--- src/rtl/cq_viola_oci_dct_pkg.sv ---
// ---------------------------------------------------------------------------
// cq_viola_oci_dct_pkg
//
// Shared definitions for the OCI data-capture-trace (DCT) path. Both the
// packer (writer) and the unpacker (reader) import this package so the
// frame geometry and state encoding stay in one place.
//
// Contents:
//   FIELD_W  - bits per trace frame
//   FIELDS   - frames packed into one DCT word
//   COUNT_W  - width of the per-word frame count
//   DCT_W    - packed DCT word width (FIELD_W * FIELDS)
//   dct_state_e      - reader FSM encoding
//   clamp_count()    - limit a frame count to FIELDS
//   count_overflows()- true when a frame count exceeds FIELDS
// ---------------------------------------------------------------------------
package cq_viola_oci_dct_pkg;

  localparam int FIELD_W = 3;
  localparam int FIELDS  = 10;
  localparam int COUNT_W = 4;
  localparam int DCT_W   = FIELD_W * FIELDS;

  typedef enum logic [1:0] {
    ST_IDLE  = 2'd0,
    ST_SHIFT = 2'd1,
    ST_ENDED = 2'd2
  } dct_state_e;

  // A count above FIELDS still delivers a full word; the excess is flagged
  // separately rather than wrapping or being dropped.
  function automatic logic [COUNT_W-1:0] clamp_count(input logic [COUNT_W-1:0] cnt);
    logic [COUNT_W-1:0] res;
    if (cnt > COUNT_W'(FIELDS)) begin
      res = COUNT_W'(FIELDS);
    end else begin
      res = cnt;
    end
    return res;
  endfunction

  function automatic logic count_overflows(input logic [COUNT_W-1:0] cnt);
    return (cnt > COUNT_W'(FIELDS));
  endfunction

endpackage

--- src/rtl/cq_viola_nios2_e_oci_dct_reader.sv ---
// ---------------------------------------------------------------------------
// cq_viola_nios2_e_oci_dct_reader
//
// Consumer end of the OCI DCT trace path. Accepts packed DCT words (frame 0
// in the low bits) with a frame count, and emits the frames one at a time
// under a valid/ready handshake. Also owns the end-of-test protocol: once
// test_ending has been seen, every held frame is drained and then
// test_has_ended rises and stays high until reset.
//
// Ports:
//   clk_i            - single clock
//   reset_i          - synchronous, active-high reset
//   dct_buffer_i     - packed frames, frame k in bits [3k+2:3k]
//   dct_count_i      - number of valid frames, counted from frame 0 upward
//   dct_valid_i      - dct_buffer_i / dct_count_i are valid
//   dct_ready_o      - reader accepts a word this cycle
//   frame_data_o     - current trace frame
//   frame_valid_o    - frame_data_o is valid
//   frame_ready_i    - sink takes the frame this cycle
//   frame_last_o     - current frame is the last of its word
//   test_ending_i    - level; producer has stopped issuing words
//   test_has_ended_o - sticky; drain complete after test_ending
//   overflow_err_o   - sticky; a word arrived with count > FIELDS
// ---------------------------------------------------------------------------
module cq_viola_nios2_e_oci_dct_reader
  import cq_viola_oci_dct_pkg::*;
(
  input  logic               clk_i,
  input  logic               reset_i,
  input  logic [DCT_W-1:0]   dct_buffer_i,
  input  logic [COUNT_W-1:0] dct_count_i,
  input  logic               dct_valid_i,
  output logic               dct_ready_o,
  output logic [FIELD_W-1:0] frame_data_o,
  output logic               frame_valid_o,
  input  logic               frame_ready_i,
  output logic               frame_last_o,
  input  logic               test_ending_i,
  output logic               test_has_ended_o,
  output logic               overflow_err_o
);

  // -------------------------------------------------------------------------
  // State
  // -------------------------------------------------------------------------
  dct_state_e         state_q,    state_d;
  logic [DCT_W-1:0]   shreg_q,    shreg_d;
  logic [COUNT_W-1:0] rem_q,      rem_d;
  logic               end_req_q,  end_req_d;
  logic               overflow_q, overflow_d;

  // Combinational helpers
  logic               dct_ready_s;
  logic               is_last_s;
  logic               accept_s;
  logic [COUNT_W-1:0] load_cnt_s;
  logic               load_word_s;

  // rem_q == 1 only ever holds in SHIFT, but qualify on state so a stale
  // count can never show up as frame_last outside a live word.
  assign is_last_s   = (state_q == ST_SHIFT) && (rem_q == COUNT_W'(1));
  assign accept_s    = dct_valid_i & dct_ready_s;
  assign load_cnt_s  = clamp_count(dct_count_i);
  // A zero-count word is consumed but never loaded, so the FSM stays put.
  assign load_word_s = accept_s && (load_cnt_s != COUNT_W'(0));

  // State register and datapath registers with synchronous reset
  always_ff @(posedge clk_i) begin
    if (reset_i) begin
      state_q    <= ST_IDLE;
      shreg_q    <= '0;
      rem_q      <= '0;
      end_req_q  <= 1'b0;
      overflow_q <= 1'b0;
    end else begin
      state_q    <= state_d;
      shreg_q    <= shreg_d;
      rem_q      <= rem_d;
      end_req_q  <= end_req_d;
      overflow_q <= overflow_d;
    end
  end

  // Next-state logic: FSM transitions, shift register and frame counter
  always_comb begin
    state_d    = state_q;
    shreg_d    = shreg_q;
    rem_d      = rem_q;
    end_req_d  = end_req_q | test_ending_i;
    overflow_d = overflow_q | (accept_s & count_overflows(dct_count_i));

    case (state_q)
      ST_IDLE: begin
        if (load_word_s) begin
          shreg_d = dct_buffer_i;
          rem_d   = load_cnt_s;
          state_d = ST_SHIFT;
        end else if (!accept_s && end_req_q) begin
          // Only leave for ENDED on a cycle with no accept, so a word
          // offered alongside test_ending is processed first.
          state_d = ST_ENDED;
        end else begin
          state_d = ST_IDLE;
        end
      end

      ST_SHIFT: begin
        if (frame_ready_i) begin
          if (rem_q == COUNT_W'(1)) begin
            if (load_word_s) begin
              // Next word accepted on the same cycle the last frame goes,
              // so the sink sees no bubble between words.
              shreg_d = dct_buffer_i;
              rem_d   = load_cnt_s;
              state_d = ST_SHIFT;
            end else begin
              shreg_d = shreg_q >> FIELD_W;
              rem_d   = rem_q - COUNT_W'(1);
              state_d = ST_IDLE;
            end
          end else begin
            shreg_d = shreg_q >> FIELD_W;
            rem_d   = rem_q - COUNT_W'(1);
            state_d = ST_SHIFT;
          end
        end else begin
          // Backpressure: hold frame and count untouched.
          state_d = ST_SHIFT;
        end
      end

      ST_ENDED: begin
        state_d = ST_ENDED;
      end

      default: begin
        // Unused encoding: recover to a clean idle state.
        state_d = ST_IDLE;
        shreg_d = '0;
        rem_d   = '0;
      end
    endcase
  end

  // Output decode from the current state
  always_comb begin
    dct_ready_s      = 1'b0;
    frame_valid_o    = 1'b0;
    frame_data_o     = {FIELD_W{1'b0}};
    frame_last_o     = 1'b0;
    test_has_ended_o = 1'b0;

    case (state_q)
      ST_IDLE: begin
        // test_has_ended is never set while idle, so ready is always 1 here.
        dct_ready_s = 1'b1;
      end

      ST_SHIFT: begin
        frame_valid_o = 1'b1;
        frame_data_o  = shreg_q[FIELD_W-1:0];
        frame_last_o  = is_last_s;
        // Deliberate combinational frame_ready -> dct_ready path.
        dct_ready_s   = is_last_s & frame_ready_i;
      end

      ST_ENDED: begin
        test_has_ended_o = 1'b1;
      end

      default: begin
        dct_ready_s = 1'b0;
      end
    endcase
  end

  assign dct_ready_o    = dct_ready_s;
  assign overflow_err_o = overflow_q;

endmodule

--- config.mk ---
export PLATFORM = asap7
export DESIGN_NAME = cq_viola_nios2_e_oci_dct_reader
export DESIGN_NICKNAME = d
export VERILOG_FILES = /design/src/rtl/cq_viola_oci_dct_pkg.sv /design/src/rtl/cq_viola_nios2_e_oci_dct_reader.sv
export SDC_FILE = /design/constraint.sdc
export NUM_CORES = 1
export LEC_CHECK = 0
export ABC_AREA = 1
export BUFFER_PORTS_ARGS = -buffer_cell BUFx2_ASAP7_75t_R
export CORE_MARGIN = 2
export CORE_UTILIZATION = 63
export CORNER = TC
export CTS_CLUSTER_DIAMETER = 5
export DETAILED_ROUTE_END_ITERATION = 8
export PLACE_DENSITY = 0.93
export SLEW_MARGIN = 20
export SYNTH_ARGS = -nofsm -noshare
export SYNTH_HDL_FRONTEND = slang
export SYNTH_SLANG_ARGS = --single-unit
--- constraint.sdc ---
# times in ps, capacitances in fF
create_clock -name clk_i -period 480 [get_ports clk_i]
set_input_delay 48 -clock clk_i [delete_from_list [all_inputs] [get_ports clk_i]]
set_output_delay 48 -clock clk_i [all_outputs]
set_load 2 [all_outputs]
==> results.cfg, run 1 <==
[timing]
tns_ps = 0
maxSlewHeadroom = 0.571
setup_viol = 0
drv_slew = 0
hold_viol_final = 0
fin_crit_ps = 423
finClkSkew_ps = 6.26
min_period_over_period = 0.881
rsz0062_at_grt = no
worst_hold_slack_ps = 13.3
max_freq_mhz = 2360
max_slew.worst_pin.slew_ps = 137

[floorplanning]
coreArea_um2 = 67.4
die_y_um = 12.4
die_w_um = 12.4
core.rowCount = 30
ioPinCount = 47
start_util = 0.658
die_area_um2 = 153

[yosys]
yosysTopAreaCell = DFFHQNx1
netlist_instances = 396
synth_compound_area_frac = 0.297
ys_top_cells_by_area = DFFHQNx1 25%, AOI21x1 17%, NAND2x1 16%
synth-adder-area-share = 0
synth.yosys.seq_area_share = 0.250
ys_ff_latch = 38
postSynthAreaPerCell_um2 = 0.112
syn_area_um2 = 44.3
synth_xor_area_frac = 0.00362
yosysTopAreaCellShare = 0.250
ys_warn_count = 1
async_flop_share = 0
syn_nets = 435
synth-main-ff-cell = DFFHQNx1
synth_comb_area_leader = simple AND/OR/NAND/NOR gates
ys_types = 25
synth-simple-area-share = 0.314

[detailed_routing]
wl_um = 876
wl_per_cell_um = 1.76
via_per_inst = 6.52
dr.pass1.iters = 2
dr_total_vias = 3241
drc_errors = 0
dr.first_iter.drc_count = 87
ant_nets = 0

[power_and_ir_drop]
pwr-share-seq = 0.405
p_sw_w = 0.000132
p_per_area_mw_per_mm2 = 6540
combPwrFrac = 0.454
switching_share = 0.416
clkPwrFrac = 0.141
p_int_w = 0.000186
power_leakage_nw = 37.1
irDropWorstVdd_mv = 1.63

[run_status]
outcome = complete, no violations

[clock_network]
cts-root-buf = BUFx2
cts_buffer_depth = 2
htreeDepth = 2
cts.sinks = 38
numCtsBuffers = 5
hold_buffers = 1
cts_setup_buffers = 0
cts_tree = built
clk_latency_ps = 55
cts_resized = 0
clkTransAtPathRegs_ps = 37

[finish]
utilization = 0.723
diodes = 0
layout-drive-gt1-share = 0.252
final_common_cell = NAND2x1
nets = 477
fin_area_um2 = 48.7
area_growth_pct = 9.97
final_cell_mix = 81 x NAND2x1, 72 x INVx1, 63 x AOI21x1

[setup_path]
end_kind = output port
path_class = register to output port
worst-path-max-fanout = 11
arrival_ps = 375
start_kind = register
slowest_stage = DFFHQNx1
crit_chain = INVx1 > NOR2x1 > BUFx3 > INVx1 > NOR2x1 > BUFx2
slowest_delay_ps = 91
cp.required_ps = 432

[global_routing]
grt_pass1_wl_um = 1390
grt.overflow.total = 0
grt_max_degree = 49
grt_usage = 0.0682
grt_pass1_vias = 3115

[placement]
dpl_cell_area_um2 = 47.6
io_buffers = 46
dp_hpwl_um = 633
place_congestion = 0.580

[worst_hold_path]
min_path_type = input pin to register

[job]
max-cap-violations = 0
## worst max-delay path, delay by kind of cell (launching register included)
family                 cells  cell delay, ps
buffers and inverters      4             176
AND/OR/NAND/NOR            2              51
flip-flops                 1              91
## worst paths after layout
check	startpoint	end	slack, ps	cells past startpoint
setup / recovery	state_q[1]$_SDFF_PP0_	frame_last_o	57	6
hold / removal	test_ending_i	end_req_q$_SDFF_PP0_	13	2
setup reg to reg	rem_q[1]$_SDFFE_PP0P_	shreg_q[17]$_SDFFE_PP0P_	79	11
hold reg to reg	overflow_err_o$_SDFF_PP0_	overflow_err_o$_SDFF_PP0_	55	1
## per-stage QoR
step,cells,power (W),setup slack [ps]
floorplan,396,0.000263,148
global placement,488,0.000274,107
detailed placement,488,0.000276,95.8
CTS,495,0.000318,59.4
global route,497,0.000329,43.5
finish,497,0.000319,57.0
## state kept, by name, indices dropped and copies added, names as in the netlist
register	cells
end_req_q	1
overflow_err_o	1
rem_q	4
shreg_q	30
state_q	2
## Yosys cell counts (2+ instances only)
master    count
NOR3x1        7
AND2x2       32
AND3x1        7
AO21x1        3
OAI21x1      44
NOR2x1        8
NAND2x1      81
INVx2         2
INVx1        73
OA21x2        3
BUFx2        11
AOI21x1      63
BUFx6f        6
BUFx12f       3
NAND2x2       4
NOR2x2        2
DFFHQNx1     38
OR3x1         2
## power groups by stage
stage	clock network [W]	registers, W	logic, W
5_1_grt	0.0000475	0.000130	0.000152
4_1_cts	0.0000448	0.000129	0.000144
6_report	0.0000450	0.000129	0.000145
3_3_place_gp	0	0.000133	0.000141
2_1_floorplan	0	0.000131	0.000132
3_5_place_dp	0	0.000133	0.000143
## layer usage
layer	wire length (µm)	track usage	vias to the layer above
M5	44	0.0212	0
M1	-	-	1306
M6	0	0	0
M7	0	0	-
M2	292	0.144	1722
M4	71	0.0220	37
M3	467	0.143	176
## layout make-up
| type | count | area, µm² |
|---|---|---|
| clock buffers | 6 | 0.481 |
| fillers | 343 | 18.6 |
| inverters | 76 | 3.41 |
| multi-input cells | 261 | 27.3 |
| flip-flops and latches | 38 | 11.1 |
| well taps | 60 | 1.75 |
| repair buffers | 56 | 4.74 |
## cells by family after synthesis
kind of cell	Yosys count
AO/OA/AOI/OAI	114
XOR/XNOR	1
AND/OR/NAND/NOR	146
buffers and inverters	97
flip-flops	38
No activity file was read; power rests on OpenSTA's default activity.
==> inputs of run 2 (changes only) <==
--- a/config.mk
+++ b/config.mk
@@ -5,14 +5,13 @@
 export SDC_FILE = /design/constraint.sdc
 export NUM_CORES = 1
 export LEC_CHECK = 0
-export ABC_AREA = 1
 export BUFFER_PORTS_ARGS = -buffer_cell BUFx2_ASAP7_75t_R
 export CORE_MARGIN = 2
-export CORE_UTILIZATION = 63
+export CORE_UTILIZATION = 62
 export CORNER = TC
 export CTS_CLUSTER_DIAMETER = 5
 export DETAILED_ROUTE_END_ITERATION = 8
-export PLACE_DENSITY = 0.93
+export PLACE_DENSITY = 0.94
 export SLEW_MARGIN = 20
 export SYNTH_ARGS = -nofsm -noshare
 export SYNTH_HDL_FRONTEND = slang
==> run 2 against run 1 <==
Worst hold slack worse by 3.0 ps. Via count is 7.3% lower. Global-route usage is 0.16 points lower. Sequential power is 8% higher. Worst setup slack better by 54 ps. Total power is 6.8% lower. Flip-flop and latch count stayed put. First-iteration DRC count is 28% higher. Register-to-register slack better by 63 ps. Core utilization is 0.22 points higher.
==> results.cfg, run 2 <==
[clock_network]
hold_buffers = 0
cts_tree = built
cts_buffer_depth = 2
cts_setup_buffers = 0
clk_latency_ps = 55
cts.sinks = 38
numCtsBuffers = 5
cts_resized = 0
htreeDepth = 2
cts-root-buf = BUFx2
clkTransAtPathRegs_ps = 37

[detailed_routing]
top_layer = M5
dr_total_vias = 3006
drc_errors = 0
wl_um = 767
dr.first_iter.drc_count = 111
dr.pass1.iters = 4
wl_m4_um = 85
wl_per_cell_um = 1.88
via_per_inst = 7.37
ant_nets = 0
wl_m3_um = 359
drt-m2-wl_um = 287

[yosys]
yosysTopAreaCellShare = 0.306
yosysTopAreaCell = DFFHQNx1
ys_ff_latch = 38
ys_top_cells_by_area = DFFHQNx1 31%, AND4x1 17%, OR3x1 13%
syn_area_um2 = 36.2
netlist_instances = 323
synth-main-ff-cell = DFFHQNx1
syn_nets = 362
synth_common_cells = 61 x AND4x1, 54 x OR3x1, 38 x DFFHQNx1, 35 x INVx1, 34 x AND2x2
synth.yosys.seq_area_share = 0.306
ys_warn_count = 1
async_flop_share = 0
ys_types = 25
synth_most_common_cell = AND4x1
postSynthAreaPerCell_um2 = 0.112

[timing]
rsz0062_at_grt = no
max_freq_mhz = 2710
max_slew.worst_pin.slew_ps = 190
hold_viol_final = 0
setup_viol = 0
drv_slew = 0
fin_crit_ps = 369
finClkSkew_ps = 5.48
min_period_over_period = 0.770
tns_ps = 0
maxSlewHeadroom = 0.405

[power_and_ir_drop]
irDropWorstVdd_mv = 2.10
p_per_area_mw_per_mm2 = 7430
power_leakage_nw = 33.4

[floorplanning]
start_util = 0.658
ioPinCount = 47
die_y_um = 11.6
die_area_um2 = 136
coreArea_um2 = 55.1
core.rowCount = 27
die_w_um = 11.6

[finish]
area_growth_pct = 10.3
fin_area_um2 = 40.0
largest_reg_flops = 30
reg_top3 = shreg_q (30), rem_q (4), state_q (2)
nets = 392
diodes = 0
final_cell_mix = 61 x AND4x1, 54 x OR3x1, 51 x BUFx2
layout-drive-gt1-share = 0.311
regMostFlops = shreg_q
final_common_cell = AND4x1

[placement]
io_buffers = 46
place_congestion = 0.555
dpl_cell_area_um2 = 39.4
dp_hpwl_um = 519

[worst_hold_path]
hold_depth = 2
min_from = test_ending_i
min_delay_worst_endpoint = end_req_q$_SDFF_PP0_
min_path_type = input pin to register

[global_routing]
grt_max_degree = 47
grt_pass1_wl_um = 1210
grt_pass1_vias = 2679
grt.overflow.total = 0
grt_usage = 0.0666

[setup_path]
rr_worst_depth = 5
worst-path-max-fanout = 11
r2r-start = state_q[0]$_SDFF_PP0_
ff2ff_setup_slack_ps = 142
arrival_ps = 321
start_kind = register
cp.required_ps = 432
end_kind = output port
path_class = register to output port
rr_endpoint = shreg_q[17]$_SDFFE_PP0P_

[job]
max-cap-violations = 0

[run_status]
outcome = complete, no violations
==> run 2: cell types whose count changed after synthesis, moves of 11 or more <==
cell     previous run  this run
NAND2x1            81         4
BUFx2              11        22
OR3x1               2        54
AND4x1              1        61
NOR2x1              8        31
INVx1              73        35
AOI21x1            63         2
OAI21x1            44         4
==> run 2: worst max-delay path by stage <==
| stage | end | cells past startpoint | slack (ps) | startpoint |
|---|---|---|---|---|
| final | frame_last_o | 5 | 111 | state_q[0]$_SDFF_PP0_ |
| after global routing | frame_last_o | 5 | 96 | state_q[0]$_SDFF_PP0_ |
| after CTS | frame_last_o | 5 | 111 | state_q[0]$_SDFF_PP0_ |
| after detailed placement | shreg_q[17]$_SDFFE_PP0P_ | 4 | 151 | state_q[1]$_SDFF_PP0_ |
| after global placement | shreg_q[17]$_SDFFE_PP0P_ | 4 | 156 | state_q[1]$_SDFF_PP0_ |
| after floorplan | rem_q[1]$_SDFFE_PP0P_ | 6 | 206 | rem_q[1]$_SDFFE_PP0P_ |
==> run 2: report_power, final <==
part | leakage, nW | internal (W) | switching [W] | total (W)
Clock | 0.631 | 0.0000162 | 0.0000338 | 0.0000500
Sequential | 8.71 | 0.000123 | 0.0000160 | 0.000139
Combinational | 24.1 | 0.0000582 | 0.0000501 | 0.000108
==> run 2: kinds of logic after synthesis <==
kind of cell | Yosys count | synth area share
flip-flops | 38 | 0.306
XOR/XNOR | 3 | 0.0133
buffers and inverters | 62 | 0.102
AND/OR/NAND/NOR | 191 | 0.492
AO/OA/AOI/OAI | 29 | 0.0869
==> run 2: final cells by class <==
cell class | instances | area (µm²)
sequential | 38 | 11.1
inverter | 36 | 1.59
multi-input combinational | 223 | 21.5
fill | 307 | 15.1
tap | 54 | 1.57
timing repair buffer | 49 | 3.62
clock inverter | 2 | 0.146
clock buffer | 6 | 0.481
==> run 2: critical path, stage by stage (launching register included) <==
cell,delay (ps)
DFFHQNx1,93
INVx1,46
NAND2x1,38
INVx1,31
AND4x1,35
BUFx2,23
==> run 2: routing by layer <==
metal | GRT usage | vias to the layer above
M7 | 0 | -
M5 | 0.0223 | 0
M3 | 0.127 | 206
M1 | - | 1193
M4 | 0.0267 | 31
M6 | 0 | 0
M2 | 0.148 | 1576
==> run 2: through the flow <==
stage	power [W]	instances	setup slack [ps]	util	hold slack [ps]
after floorplan	0.000237	323	206	-	58.7
after global placement	0.000249	400	156	0.714	64.1
after detailed placement	0.000250	400	151	0.714	63.7
after CTS	0.000296	408	111	0.725	9.45
after global routing	0.000306	408	95.5	0.725	6.67
final	0.000297	408	111	0.725	10.3
==> inputs of run 3 (changes only) <==
--- a/config.mk
+++ b/config.mk
@@ -7,11 +7,11 @@
 export LEC_CHECK = 0
 export BUFFER_PORTS_ARGS = -buffer_cell BUFx2_ASAP7_75t_R
 export CORE_MARGIN = 2
-export CORE_UTILIZATION = 62
+export CORE_UTILIZATION = 52
 export CORNER = TC
 export CTS_CLUSTER_DIAMETER = 5
 export DETAILED_ROUTE_END_ITERATION = 8
-export PLACE_DENSITY = 0.94
+export PLACE_DENSITY = 0.85
 export SLEW_MARGIN = 20
 export SYNTH_ARGS = -nofsm -noshare
 export SYNTH_HDL_FRONTEND = slang
==> constraint.sdc (replaced) <==
# times in ps, capacitances in fF
create_clock -name clk_i -period 310 [get_ports clk_i]
set_input_delay 31 -clock clk_i [delete_from_list [all_inputs] [get_ports clk_i]]
set_output_delay 31 -clock clk_i [all_outputs]
set_load 2 [all_outputs]
==> run 3 against run 2 <==
First-iteration DRC count increased by 8.1%. Count of clock-buffer cells in the layout increased by 1. Register-to-register slack got worse by 130 ps. Combinational power increased by 63%. Wire length increased by 1.3%. Design area increased by 3.1%. Final cell count increased by 3.9%. Clock skew decreased by 0.76 ps. Total power increased by 54%. Critical path depth unchanged. Critical endpoint is now shreg_q[17]$_SDFFE_PP0P_. Largest cell class unchanged. Largest power group unchanged.
==> results.cfg, run 3 (synthesis gave the netlist of run 2 again) <==
[run_status]
outcome = complete, no violations

[finish]
final_common_cell = AND4x1
layout-drive-gt1-share = 0.335
final_cell_count_no_fill = 424
regMostFlops = shreg_q
nets = 403
final_cell_mix = 61 x AND4x1, 54 x OR3x1, 54 x BUFx2
area_growth_pct = 13.8
diodes = 0
multi_input_area_um2 = 21.5
reg_top3 = shreg_q (30), rem_q (4), state_q (2)
fill_cells = 377
seq_area_um2 = 11.1
largest_reg_flops = 30

[placement]
dp_cells = 413
dp_hpwl_um = 555
io_buffers = 46
place_congestion = 0.538

[timing]
tns_ps = 0
max_freq_mhz = 3400
setup_viol = 0
hold_viol_final = 0
drv_slew = 0
fin_crit_ps = 294
min_period_over_period = 0.948
finClkSkew_ps = 4.71
max_slew.worst_pin.slew_ps = 115
rsz0062_at_grt = no
worst_hold_slack_ps = 6.65
maxSlewHeadroom = 0.642

[setup_path]
rr_worst_depth = 5
rr_endpoint = shreg_q[17]$_SDFFE_PP0P_
crit_path_start = state_q[0]$_SDFF_PP0_
end_kind = register
path_class = register to register
slowest_delay_ps = 81
arrival_ps = 345
crit_path_end = shreg_q[17]$_SDFFE_PP0P_
crit_top_cell = OR3x1
start_kind = register
cp.required_ps = 361
r2r-start = state_q[0]$_SDFF_PP0_
ff2ff_setup_slack_ps = 16
crit_buf_inv = 1
slowest_stage = OA211x2
crit_chain = INVx2 > OA211x2 > OR3x1 > AND2x2 > OR3x1
worst-path-max-fanout = 27
crit_cells = 5
crit_family = simple AND/OR/NAND/NOR gates

[global_routing]
grt_pass1_vias = 2821
grt_max_degree = 44
grt.overflow.total = 0
grt_usage = 0.0616
grt_pass1_wl_um = 1260

[detailed_routing]
ant_nets = 0
wl_m4_um = 104
wl_per_cell_um = 1.83
dr_total_vias = 2926
drc_errors = 0
drt-m2-wl_um = 281
wl_um = 777
dr.first_iter.drc_count = 120
wl_m3_um = 356
via_per_inst = 6.90
top_layer = M5
dr.pass1.iters = 4

[floorplanning]
start_util = 0.542
core.rowCount = 30
die_w_um = 12.3
die_area_um2 = 152
die_y_um = 12.3
ioPinCount = 47
coreArea_um2 = 66.9

[clock_network]
cts_buffer_depth = 2
cts.sinks = 38
clk_latency_ps = 53
cts_tree = built
clkTransAtPathRegs_ps = 33
numCtsBuffers = 5
cts-root-buf = BUFx2
htreeDepth = 2

[worst_hold_path]
min_path_type = input pin to register
min_from = dct_valid_i

[power_and_ir_drop]
irDropWorstVdd_mv = 2.83
power_leakage_nw = 35.3
p_per_area_mw_per_mm2 = 11100

[job]
max-cap-violations = 0
## run 3: worst min-delay path by stage
| stage | to | slack [ps] | depth (start not counted) |
|---|---|---|---|
| after global placement | end_req_q$_SDFF_PP0_ | 58 | 2 |
| after floorplan | end_req_q$_SDFF_PP0_ | 42 | 1 |
| after detailed placement | end_req_q$_SDFF_PP0_ | 58 | 2 |
| final | state_q[1]$_SDFF_PP0_ | 7 | 3 |
| after CTS | state_q[1]$_SDFF_PP0_ | 6 | 3 |
| after global routing | state_q[1]$_SDFF_PP0_ | 5 | 3 |
## run 3: through the flow
stage	setup slack [ps]	power [W]	util	instance area, µm²
3_5_place_dp	16.9	0.000392	0.602	40.3
3_3_place_gp	22.4	0.000390	0.602	40.3
5_1_grt	4.80	0.000472	0.616	41.2
2_1_floorplan	35.5	0.000367	-	36.2
6_report	16.0	0.000457	0.616	41.2
4_1_cts	1.29	0.000456	0.612	40.9
## run 3: routing by layer
| layer | up-vias | track usage |
|---|---|---|
| M7 | - | 0 |
| M6 | 0 | 0 |
| M5 | 0 | 0.0197 |
| M4 | 26 | 0.0268 |
| M3 | 200 | 0.117 |
| M2 | 1486 | 0.137 |
| M1 | 1214 | - |
## run 3: power breakdown
part / leakage (nW) / internal, W / switching, W
combinational: 26.1 / 0.0000949 / 0.0000811
sequential: 8.71 / 0.000191 / 0.0000222
clock: 0.477 / 0.0000228 / 0.0000452
total: 35.3 / 0.000308 / 0.000148
## run 3: final cells by class
type / instances / share of cell area
Sequential cell: 38 / 0.269
Tap cell: 60 / 0.0424
Clock buffer: 7 / 0.0124
Inverter: 36 / 0.0389
Timing Repair Buffer: 60 / 0.115
Multi-Input combinational cell: 223 / 0.522
## run 3: repair_timing
action	CTS	global route
setup buffers	0	3
hold endpoints to repair	1	0
setup endpoints to repair	2	25
gates resized for setup	2	2
hold buffers	1	0
## run 3: tightest hold or removal path, stage by stage
cell     delay (ps)
BUFx2            20
OAI21x1          10
AND3x1           17
